<file path="src/rtl/ula_loader.sv">
// Operand/opcode loader feeding an ALU: captures A, B and mode/opcode, then holds them until Ack.
// Optional macro ULA_LOADER_CHAIN_EN adds Result_in/Chain to feed the ALU result back as the next A.
module ula_loader (
    input  logic       Clock,
    input  logic       Reset,
    input  logic [5:0] Data_in,
    input  logic       Load,
    input  logic       Clear,
    input  logic       Ack,
`ifdef ULA_LOADER_CHAIN_EN
    input  logic [5:0] Result_in,
    input  logic       Chain,
`endif
    output logic [5:0] A,
    output logic [5:0] B,
    output logic       Set,
    output logic [2:0] Setop,
    output logic       Valid,
    output logic [1:0] State,
    output logic [7:0] Count
);

    typedef enum logic [1:0] {
        LOAD_A  = 2'd0,
        LOAD_B  = 2'd1,
        LOAD_OP = 2'd2,
        ISSUE   = 2'd3
    } state_t;

    state_t     r_state;
    state_t     w_next;
    logic [5:0] r_a;
    logic [5:0] r_b;
    logic       r_set;
    logic [2:0] r_setop;
    logic       r_valid;
    logic [7:0] r_count;

    logic       w_ld_a;
    logic       w_ld_b;
    logic       w_ld_op;
    logic       w_ack;
    logic       w_chain;

    always_ff @(posedge Clock or posedge Reset) begin
        if (Reset) begin
            r_state <= LOAD_A;
            r_valid <= 1'b0;
        end else begin
            r_state <= w_next;
            r_valid <= (w_next == ISSUE);
        end
    end

    // Clear wins over Ack, Ack over Load; Load is meaningless in ISSUE.
    always_comb begin
        w_next  = r_state;
        w_ld_a  = 1'b0;
        w_ld_b  = 1'b0;
        w_ld_op = 1'b0;
        w_ack   = 1'b0;
        w_chain = 1'b0;
        if (Clear) begin
            w_next = LOAD_A;
        end else begin
            case (r_state)
                LOAD_A: begin
                    if (Load) begin
                        w_ld_a = 1'b1;
                        w_next = LOAD_B;
                    end
                end
                LOAD_B: begin
                    if (Load) begin
                        w_ld_b = 1'b1;
                        w_next = LOAD_OP;
                    end
                end
                LOAD_OP: begin
                    if (Load) begin
                        w_ld_op = 1'b1;
                        w_next  = ISSUE;
                    end
                end
                ISSUE: begin
                    if (Ack) begin
                        w_ack  = 1'b1;
                        w_next = LOAD_A;
`ifdef ULA_LOADER_CHAIN_EN
                        if (Chain) begin
                            w_chain = 1'b1;
                            w_next  = LOAD_B;
                        end
`endif
                    end
                end
                default: w_next = LOAD_A;
            endcase
        end
    end

    always_ff @(posedge Clock or posedge Reset) begin
        if (Reset) begin
            r_a     <= '0;
            r_b     <= '0;
            r_set   <= 1'b0;
            r_setop <= '0;
            r_count <= '0;
        end else begin
            if (w_ld_a) begin
                r_a <= Data_in;
            end
`ifdef ULA_LOADER_CHAIN_EN
            else if (w_chain) begin
                r_a <= Result_in;
            end
`endif
            if (w_ld_b) begin
                r_b <= Data_in;
            end
            if (w_ld_op) begin
                r_set   <= Data_in[3];
                r_setop <= Data_in[2:0];
            end
            if (w_ack) begin
                r_count <= r_count + 8'd1;
            end
        end
    end

    assign A     = r_a;
    assign B     = r_b;
    assign Set   = r_set;
    assign Setop = r_setop;
    assign Valid = r_valid;
    assign State = r_state;
    assign Count = r_count;

endmodule

</file>
<file path="config.mk">
export PLATFORM = asap7
export DESIGN_NAME = ula_loader
export DESIGN_NICKNAME = d
export VERILOG_FILES = /design/src/rtl/ula_loader.sv
export SDC_FILE = /design/constraint.sdc
export NUM_CORES = 1
export LEC_CHECK = 0
export ABC_AREA = 0
export BUFFER_PORTS_ARGS = -buffer_cell BUFx4_ASAP7_75t_R
export CORE_MARGIN = 2.5
export CORE_UTILIZATION = 40
export CORNER = BC
export DETAILED_ROUTE_END_ITERATION = 6
export PLACE_DENSITY = 0.67
export SKIP_CTS_REPAIR_TIMING = 1
export SYNTH_ARGS = -nofsm -noshare
export SYNTH_HDL_FRONTEND = slang
export SYNTH_SLANG_ARGS = --single-unit
</file>
<file path="constraint.sdc">
# times in ps, capacitances in fF
create_clock -name Clock -period 228 [get_ports Clock]
set_input_delay 0 -clock Clock [delete_from_list [all_inputs] [get_ports Clock]]
set_output_delay 0 -clock Clock [all_outputs]
set_load 0.5 [all_outputs]
</file>
==> results of run 1 <==
==> synthesized netlist by cell type <==
library cell	number
AND2x2_ASAP7_75t_R	1
AO21x1_ASAP7_75t_R	1
AOI211x1_ASAP7_75t_R	1
AOI21x1_ASAP7_75t_R	2
BUFx2_ASAP7_75t_R	1
BUFx3_ASAP7_75t_R	3
BUFx6f_ASAP7_75t_R	1
DFFASRHQNx1_ASAP7_75t_R	27
INVx1_ASAP7_75t_R	30
NAND2x1_ASAP7_75t_R	17
NOR2x1_ASAP7_75t_R	2
OA211x2_ASAP7_75t_R	1
OA21x2_ASAP7_75t_R	16
OAI21x1_ASAP7_75t_R	1
OR3x1_ASAP7_75t_R	3
OR3x4_ASAP7_75t_R	1
OR4x2_ASAP7_75t_R	5
OR5x1_ASAP7_75t_R	2
TIEHIx1_ASAP7_75t_R	1
XNOR2x1_ASAP7_75t_R	3
XNOR2x2_ASAP7_75t_R	4
==> area by class of cell <==
| class | count | area share, % |
|---|---|---|
| Clock buffer | 3 | 0.836 |
| Clock inverter | 1 | 0.334 |
| Inverter | 30 | 5.02 |
| Multi-Input combinational cell | 60 | 24.8 |
| Sequential cell | 27 | 39.1 |
| Tap cell | 48 | 5.35 |
| Tie cell | 27 | 4.52 |
| Timing Repair Buffer | 57 | 20.0 |
==> cell families (layout without fill, tap and decap cells) <==
logic type	Yosys count	after routing	synth area share, %
AND/OR/NAND/NOR	31	31	15.9
buffers and inverters	35	91	9.66
AO/OA/AOI/OAI	22	22	12.7
XOR/XNOR	7	7	6.28
other	1	27	0.236
flip-flops	27	27	55.1
==> worst min path at each step <==
stage               start  slack, ps  depth (start not counted)              endpoint
6_report       Data_in[0]          4                          4  Setop[0]$_DFFE_PP0P_
2_1_floorplan        Load          5                          2    State[0]$_DFF_PP0_
3_3_place_gp        Clear         17                          2    State[1]$_DFF_PP0_
5_1_grt        Data_in[5]          2                          4      A[5]$_DFFE_PP0P_
4_1_cts             Clear        -29                          2    State[1]$_DFF_PP0_
3_5_place_dp        Clear         17                          2    State[1]$_DFF_PP0_
==> worst min-delay path, delay by kind of cell <==
family / cells / cell delay [ps]
buf+inv: 3 / 41
compound gates: 1 / 16
==> state kept, by name, summed over array words and instances (netlist names) <==
| register | count |
|---|---|
| Count | 8 |
| Valid | 1 |
| Set | 1 |
| State | 2 |
| B | 6 |
| A | 6 |
| Setop | 3 |
==> through the flow <==
stage	hold slack [ps]	power (mW)	util (%)	worst slack (ps)
after floorplan	4.69	0.318	-	62.3
after global placement	16.9	0.395	55.8	56.6
after detailed placement	17.1	0.397	55.8	53.6
after CTS	-29.1	0.473	56.5	49.0
after global routing	1.60	0.494	59.8	43.4
final	3.51	0.475	59.8	48.4
==> power by group through the flow <==
stage	Clock (mW)	Sequential [mW]	Combinational, mW
2_1_floorplan	0	0.227	0.0900
3_3_place_gp	0	0.230	0.164
3_5_place_dp	0	0.231	0.166
4_1_cts	0.0795	0.226	0.167
5_1_grt	0.0842	0.228	0.182
6_report	0.0776	0.226	0.171
==> layer usage <==
layer / up-vias / share of wire (%)
M6: 0 / 0
M7: - / 0
M3: 68 / 46
M5: 0 / 5.0
M4: 19 / 13
M2: 705 / 35
M1: 510 / -
==> impl_summary.md, run 1 <==
Power and ir drop
The worst supply voltage drop on vdd is 3.08 mV. The power per cell area is 18100 mW/mm². The clock share of power is 16.4%.

The switching power as a share of total power is 29.9%. The switching component of the power is 0.142 mW. The fraction of power consumed by sequential logic is 47.6%. The cell-internal power is 0.333 mW. The combinational fraction of design power is 36.0%. The reported leakage power is 13.2 nW.

Synth
The portion of the post-synthesis area used by sequential elements is 55.1%. Summed over all instances, the cell type with the most area after synthesis is DFFASRHQNx1_ASAP7_75t_R. The number of synthesized register bits is 27.

The synthesized cell area is 18.6 µm². The distinct cell type count of the synthesized netlist is 21. After technology mapping, the gate count stands at 123. The top cell type's share of synthesized area is 55.1%.

For this run, the number of Yosys warnings is 1. In the post-synthesis netlist, the biggest area contributors are DFFASRHQNx1_ASAP7_75t_R, OA21x2_ASAP7_75t_R, NAND2x1_ASAP7_75t_R, INVx1_ASAP7_75t_R, XNOR2x2_ASAP7_75t_R. The average instance in the mapped netlist occupies 0.151 µm².

Critical path
On the worst path, the slowest cell contributes a delay of 61 ps. The largest individual stage delay along the critical path comes from the cell DFFASRHQNx1_ASAP7_75t_R. Counting cells, the worst reg-to-reg path comes to 4. The worst setup slack for register-to-register paths is 48 ps.

The type of element capturing the critical path is a flip-flop. The critical path is of the reg -> reg type. The instance count on the critical path is 4.

The end of the worst register-to-register path is A[1]$_DFFE_PP0P_. The critical register-to-register path startpoint is State[0]$_DFF_PP0_. Walking the worst path, the cells encountered are INVx1 > OR4x2 > NAND2x1 > OA21x2. Data arrives at the worst endpoint at 205 ps. The launching instance or port of the critical path is State[0]$_DFF_PP0_. The cell class contributing the biggest share of worst-path delay is simple AND/OR/NAND/NOR gates. The combined buffer and inverter count along the critical path is 1.

The end point of the critical path is A[1]$_DFFE_PP0P_. The required time at the endpoint of the critical path is 254 ps. Along the worst path, the maximum fanout reaches 12.

The startpoint type of the worst setup path is a flip-flop.

Clock tree
The clock passes through at most 2 buffers. Clock-pin slew was measured on the worst setup and hold paths at 35 ps. In this run the clock root is driven by a BUFx2_ASAP7_75t_R.

In this run the number of H-tree levels came out at 1. In this run, CTS created clock tree buffers numbering 3. The tree built by TritonCTS fans out to 27 sinks. The CTS tree is built. The clock insertion delay at the later pin of the skew report is 38 ps.

Global routing
The number of global-route vias before repair is 1190. In the global route stage, M4 resource usage came out at 2.66%. The aggregate global routing overflow is 0. The first-pass GRT wire length is 604 µm.

For this run, global-route usage on M3 was measured as 6.49%. The busiest layer in global routing is M2. Entering global routing, the biggest net connects 28 pins. The total global-route track usage is 3.43%.

Global routing used 6.49% of the available M2 tracks.

Cells and area
The antenna diode instance count is 0. The sequential standard cell area is 10.2 µm². The area occupied by multi-input gates is 6.49 µm². The growth of design area from synthesis to finish is 40.9%.

The net count reported at finish is 217. The non-filler instance count after layout is 253. In the final layout, the share of cells above drive strength 1 is 43.4%. The total of fill cells in the finished design is 247. After routing the design area is 26.2 µm². The top cell types in the final layout, fill and taps aside, are BUFx4_ASAP7_75t_R, INVx1_ASAP7_75t_R, DFFASRHQNx1_ASAP7_75t_R, TIEHIx1_ASAP7_75t_R, BUFx2_ASAP7_75t_R.

Leaving out fill and tap cells, the most frequent cell in the layout is BUFx4_ASAP7_75t_R.

Drt
The total M4 wirelength after detailed routing is 53 µm. The routed length on M2 is 140 µm. The DRC violation count after routing is 0.

The detailed router's first-iteration violation count is 37. The number of vias after detailed routing is 1302. Dividing the detail-routed wire length by the instance count gives 1.57 µm.

The M3 routed wirelength is 182 µm. For this block, the routed nets add up to 397 µm of wire. Using the TritonRoute via totals, the vias-per-cell ratio works out to 5.15. The number of detailed-routing iterations run before antenna repair is 2. The remaining antenna violation count after routing is 0.

STA
After layout, the minimum clock period comes to 180 ps. The total setup violations reported at the end of the flow is 0. The setup clock skew after layout is 3.94 ps. The post-route clock period utilization is 78.8%. Setup repair after global routing left no endpoint under its margin. Headroom to the max-slew limit came out at 48.2%. The fmax is 5570 MHz. At the pin with the least slew margin, the transition time is 166 ps.

The hold violation total from the final report was 0. The final-layout setup total negative slack is 0 ps. The number of max-slew violations in the final report is 0.

Floorplanning
The floorplan step set the die width to 11.8 µm. During I/O placement, the number of pins put on the boundary was 38. The floorplan step defined a die boundary enclosing 140 µm². The region available for standard cell placement spans 43.7 µm². The number of core rows is 24. The height of the die is 11.8 µm.

The initial utilization of the core area, before any placement, comes to 42.4%.

Placed design
Summing all placed instances gives a cell area of 24.4 µm². The total placed cells including tap cells is 229. The weighted congestion at the end of routability-driven global placement is 0.507.

The number of port buffers is 37. The HPWL after detailed placement is 317 µm.

Flow run
Max-cap violations in this run came to 0.

Worst hold path
The path class of the tightest hold or removal check is in -> reg.

Outcome
The run finished with clean final reports.
No activity file was read; power rests on OpenSTA's default activity.
==> run 2, diff against run 1 <==
--- a/config.mk
+++ b/config.mk
@@ -11,7 +11,7 @@
 export CORE_UTILIZATION = 40
 export CORNER = BC
 export DETAILED_ROUTE_END_ITERATION = 6
-export PLACE_DENSITY = 0.67
+export PLACE_DENSITY = 0.7
 export SKIP_CTS_REPAIR_TIMING = 1
 export SYNTH_ARGS = -nofsm -noshare
 export SYNTH_HDL_FRONTEND = slang
==> constraint.sdc (replaced) <==
# times in ps, capacitances in fF
create_clock -name Clock -period 160 [get_ports Clock]
set_input_delay 0 -clock Clock [delete_from_list [all_inputs] [get_ports Clock]]
set_output_delay 0 -clock Clock [all_outputs]
set_load 0.5 [all_outputs]
==> impl_summary.md, run 2 (synthesis results as in run 1) <==
Critical path
STA classifies the critical path endpoint as a flip-flop. STA classifies the critical path startpoint as a flip-flop. The instance count on the critical path is 4. The required time at the endpoint of the critical path is 185 ps. At the worst endpoint, the arrival time is 189 ps. The number of buffers and inverters on the critical path is 1.

The worst stage delay on the critical path is 55 ps. The largest individual stage delay along the critical path comes from the cell DFFASRHQNx1_ASAP7_75t_R. The highest net fanout along the worst path is 11. The kind of critical path is reg -> reg. Among cell families on the critical path, the largest total delay comes from simple AND/OR/NAND/NOR gates. The critical path goes through BUFx3 > OR4x2 > NAND2x1 > OA21x2. The worst register-to-register path has a depth of 4.

Clock tree
The clock-pin transition on the worst setup and hold timing paths is 32 ps. The clock insertion delay at the later pin of the skew report is 37 ps. The H-tree depth reported by CTS is 1. The number of sinks handled by clock tree synthesis is 27. CTS placed an instance of BUFx2_ASAP7_75t_R at the clock tree root. TritonCTS built the clock tree. The CTS buffer count is 3. The clock passes through at most 2 buffers.

Placed design
The pre-CTS setup slack is 0.237 ps. Detailed placement ended at an HPWL of 313 µm. Summing all placed instances gives a cell area of 24.9 µm². During placement, the flow inserted port buffers numbering 37.

Routability-driven placement finished with a final weighted congestion of 0.508.

Drt
The number of detailed-routing iterations run before antenna repair is 2. Across all layers, the routed design uses 1337 vias. The detailed-route wire length per cell is 1.53 µm. The total M4 wirelength after detailed routing is 60 µm. The post-detailed-route via-to-cell ratio is 5.06. Wires add up to 403 µm.

The routed design uses 184 µm of M3 wire. The DRC violation count after routing is 0. The routed length on M2 is 138 µm. The detail route stage leaves a number of antenna-violating nets equal to 0. The first routing iteration left 14 violations.

STA
The smallest clock period supported by the final layout is computed as 164 ps. The final critical path takes up 103% of the cycle. The total setup violations reported at the end of the flow is 11. Setup repair after global routing could not meet its margin everywhere. The relative slew slack is 81.1%. The setup clock skew after layout is 3.31 ps. The hold violation total from the final report is 0. The transition time at the pin with the least slew margin is 60.4 ps. The number of max-slew violations in the final report came to 0. Hold is met by 4.51 ps. In the post-route analysis, the smallest setup slack over all paths is -4.21 ps. For this run, the top clock speed supported by timing is 6090 MHz.

Floorplanning
The area of the core is 43.7 µm². The starting utilization of the core area is 42.4%. The floorplan has 24 rows. The area enclosed by the die boundary is 140 µm². The height of the die is 11.8 µm. The boundary pin count is 38. In this run the horizontal extent of the chip is 11.8 µm.

Cells and area
The net count reported at finish is 228. The area of all placed cells without fillers is 27.1 µm². 0 antenna diodes ended up in the layout.

The growth of design area from synthesis to finish is 46.0%. In the layout the commonest cells are BUFx4_ASAP7_75t_R, INVx1_ASAP7_75t_R, DFFASRHQNx1_ASAP7_75t_R, TIEHIx1_ASAP7_75t_R, BUFx2_ASAP7_75t_R. The register with the most flip-flops in the layout has 8 of them.

The layout has 228 filler cells. For this run, the share of the core covered by cells in the final layout is 61.9%. Cells with a size suffix above 1 make up 46.8% of the layout.

The most common cell after layout, fill and taps aside is BUFx4_ASAP7_75t_R.

Global routing
Entering global routing, the biggest net connects 28 pins. The number of global-route vias before repair is 1200. The first-pass GRT wire length is 609 µm. After global routing the overflow that remains totals 0. Global routing used 3.44% of the available tracks across all layers.

Outcome
The final reports fail on negative setup slack. The run finished, with violations left.

Power and ir drop
The worst supply voltage drop on vdd is 4.77 mV. For this design the static power due to leakage is 14.3 nW. The design draws 0.681 mW.

In this run the power density over the cells is 25100 mW/mm².

Flow run
The max-capacitance violation count is 0.

Worst hold path
The class of the worst hold path is in -> reg. The depth of the worst hold-timing path is 4.
[run 2: cell types whose count changed in the layout (fill, tap and decap cells not counted), sizes merged]
| cell | previous run | this run |
|---|---|---|
| BUF | 60 | 72 |
| INV | 31 | 30 |
[run 2: worst min-delay path, stage by stage]
cell	delay (ps)
BUFx2_ASAP7_75t_R	11
BUFx4_ASAP7_75t_R	17
BUFx2_ASAP7_75t_R	13
OA21x2_ASAP7_75t_R	16
[run 2: metal layers]
metal  vias to the layer above  global-route usage [%]  share of wire, %
M5                           0                    1.03               4.7
M1                         532                       -                 -
M4                          20                    3.01                15
M7                           -                       0                 0
M3                          86                    6.23                46
M6                           0                       0                 0
M2                         699                    6.73                34
[run 2: worst paths after layout]
| check | start | endpoint | slack [ps] |
|---|---|---|---|
| worst max-delay path | State[0]$_DFF_PP0_ | B[0]$_DFFE_PP0P_ | -4 |
| worst min-delay path | Data_in[4] | A[4]$_DFFE_PP0P_ | 5 |
| worst max register to register | State[0]$_DFF_PP0_ | B[0]$_DFFE_PP0P_ | -4 |
| worst min register to register | Count[7]$_DFFE_PP0P_ | Count[7]$_DFFE_PP0P_ | 42 |
| max in group asynchronous | Reset | Setop[0]$_DFFE_PP0P_ | 132 |
| min in group asynchronous | Reset | Count[7]$_DFFE_PP0P_ | 9 |
[run 2: metrics by stage]
step                      setup TNS [ps]  std cells
after floorplan                    -21.2        149
after global placement                 0        235
after detailed placement               0        235
after CTS                          -24.3        239
after global routing               -61.4        264
final                              -25.8        264
[run 2: report_power, final]
part | internal, mW | switching (mW)
sequential | 0.283 | 0.0372
clock | 0.0337 | 0.0728
combinational | 0.167 | 0.0874
[run 2: cell type report]
type                    instances  area [µm²]  area share, %
flip-flops and latches         27        10.2           37.8
multi-input cells              60        6.49           24.0
repair buffers                 68        6.17           22.8
well taps                      48        1.40           5.17
inverters                      30        1.33           4.90
tie cells                      27        1.18           4.36
clock buffers                   4       0.292           1.08
==> run 3, diff against run 2 <==
--- a/config.mk
+++ b/config.mk
@@ -10,6 +10,7 @@
 export CORE_MARGIN = 2.5
 export CORE_UTILIZATION = 40
 export CORNER = BC
+export CTS_BUF_LIST = BUFx16f_ASAP7_75t_R
 export DETAILED_ROUTE_END_ITERATION = 6
 export PLACE_DENSITY = 0.7
 export SKIP_CTS_REPAIR_TIMING = 1
==> impl_summary.md, run 3 (synthesis results as in run 1) <==
Outcome
The flow ran to the end, but the final reports show violations. The checks that failed: negative hold slack.

Drt
In this run, the number of DRC markers left after iteration 0 of detailed routing was 7. The detailed router placed 1342 vias in this run. The DRC violation count after routing is 0. The number of detailed-routing iterations run before antenna repair is 2. The detailed-route wire length per cell is 1.64 µm. The final routed wirelength across all metal layers is 417 µm. The remaining antenna violation count after routing is 0. In the routed layout, each cell is associated on average with a via count of 5.28.

Cells and area
The number of antenna diodes in the final layout is 0. The net count reported at finish is 218. The finished cells cover 27.1 µm². The most common cell after layout, fill and taps aside is BUFx4_ASAP7_75t_R.

In the layout the commonest cells are BUFx4_ASAP7_75t_R, INVx1_ASAP7_75t_R, DFFASRHQNx1_ASAP7_75t_R, TIEHIx1_ASAP7_75t_R, NAND2x1_ASAP7_75t_R. Cells with a size suffix above 1 make up 42.7% of the layout. The register with the most flip-flops in the layout has 8 of them. The growth of design area from synthesis to finish is 46.1%.

Flow run
Across the run, the number of max-cap violations was 0.

STA
The clock period minus worst slack is 158 ps. The number of max-slew violations in the final report is 0. The total setup violations reported at the end of the flow is 0. At the pin with the least slew margin, the transition time is 61.2 ps. In the finished design, the share of the clock period the worst path needs comes to 98.8%. Setup repair after global routing could not meet its margin everywhere. The tightest hold path in the finished design has a slack of -0.890 ps. The worst path meets setup with 1.99 ps of slack.

For the final database, setup skew stands at 1.33 ps. The fmax is 6330 MHz. The relative slew slack is 80.9%. The hold violation total from the final report is 6.

Placed design
Routability-driven placement finished with a final weighted congestion of 0.508. Detailed placement ended at an HPWL of 313 µm. The instance area at placement is 24.9 µm². During placement, the flow inserted port buffers numbering 37. Timing analysis after detailed placement gives a worst setup slack of 0.237 ps.

Global routing
In the global route stage, M3 resource usage came out at 6.23%. After global routing the overflow that remains totals 0. Entering global routing, the biggest net connects 28 pins.

The layer flagged by global routing as most heavily used is M2. Global routing consumed, on the M4 layer, 3.18% of the routing resources. The number of global-route vias before repair came to 1196. The total global-route track usage is 3.44%.

The M2 capacity usage during global routing is 6.73%. The first global-routing pass estimated 607 µm of wire.

Clock tree
The clock insertion delay at the later pin of the skew report is 29 ps. The H-tree depth reported by CTS is 1. The CTS buffer count is 3.

The clock-pin transition on the worst setup and hold timing paths is 9 ps. The tree is rooted in a BUFx16f_ASAP7_75t_R. The number of sinks handled by clock tree synthesis is 27.

The clock tree buffer depth is 2. The CTS tree is built.

Critical path
Setup slack on the worst reg-to-reg path comes out at 2 ps. Data on the critical path is required at its endpoint by 175 ps. Walking the worst path, the cells encountered are OR5x1 > BUFx3 > NOR2x1 > XNOR2x2.

In this run the worst setup path begins at State[0]$_DFF_PP0_. The type of element capturing the critical path is a flip-flop. The endpoint identified for the worst register-to-register timing path is Count[2]$_DFFE_PP0P_. The data arrival at the endpoint of the critical path is 173 ps. The worst setup path is of the reg -> reg kind. In this run the critical register-to-register path is launched from State[0]$_DFF_PP0_. The startpoint type of the worst setup path is a flip-flop. The largest individual stage delay along the critical path comes from the cell DFFASRHQNx1_ASAP7_75t_R. In this run the worst path has a maximum fanout of 6. The worst stage delay on the critical path is 50 ps.

For the worst flop-to-flop path, the logic depth is 4.

Floorplanning
The die is 11.8 µm tall. The initialized floorplan defines 24 standard-cell rows. The starting utilization of the core area is 42.4%. For this design the top-level I/O count stands at 38.

The area enclosed by the die boundary is 140 µm². The horizontal extent of the die is 11.8 µm. The core region is 43.7 µm².

Worst hold path
The class of the worst hold path is in -> async.

Power and ir drop
The worst supply voltage drop on vdd is 8.36 mV. Power spread over the standard cell area amounts to 30800 mW/mm². The reported leakage power is 14.6 nW.
==> run 3: cell count changes in the layout (fill, tap and decap cells not counted), sizes merged <==
cell	before	now
BUF	72	59
OR4	5	7
INV	30	31
==> run 3: stage by stage <==
| step | cells | power, mW | util, % | hold WS (ps) | setup TNS [ps] |
|---|---|---|---|---|---|
| finish | 254 | 0.836 | 62.0 | -0.890 | 0 |
| global route | 254 | 0.863 | 62.0 | 0.285 | -0.469 |
| CTS | 239 | 0.834 | 59.3 | -15.2 | -6.01 |
| detailed placement | 235 | 0.573 | 57.0 | 16.5 | 0 |
| global placement | 235 | 0.570 | 57.0 | 16.0 | 0 |
| floorplan | 149 | 0.454 | - | 4.69 | -21.2 |
==> run 3: how the worst max path moves through the flow <==
| stage | cells after the start | end |
|---|---|---|
| final | 4 | Count[2]$_DFFE_PP0P_ |
| after global routing | 4 | Count[2]$_DFFE_PP0P_ |
| after CTS | 4 | B[0]$_DFFE_PP0P_ |
| after detailed placement | 4 | B[5]$_DFFE_PP0P_ |
| after global placement | 4 | B[0]$_DFFE_PP0P_ |
| after floorplan | 4 | Count[7]$_DFFE_PP0P_ |
==> run 3: where the power goes <==
group,internal (mW),leakage (nW),total (mW),switching (mW)
logic,0.164,10.4,0.252,0.0879
registers,0.286,3.22,0.324,0.0373
clock network,0.173,0.995,0.261,0.0880
==> run 3: critical path, delay by kind of cell, from the launching register on <==
kind                   cells  cell delay [ps]
flip-flops                 1               50
XOR/XNOR                   1               21
AND/OR/NAND/NOR            2               53
buffers and inverters      1               20
==> run 3: cell type report <==
| cell class | count | area, µm² |
|---|---|---|
| clock buffers | 3 | 0.962 |
| clock inverters | 1 | 0.0437 |
| fillers | 223 | 16.6 |
| inverters | 30 | 1.33 |
| multi-input cells | 62 | 6.69 |
| flip-flops and latches | 27 | 10.2 |
| well taps | 48 | 1.40 |
| tie cells | 27 | 1.18 |
| repair buffers | 56 | 5.28 |
==> run 3: routing by layer <==
layer	wire (µm)	vias to the layer above
M7	0	-
M6	0	0
M5	17	0
M4	62	16
M3	190	78
M2	146	730
M1	-	518
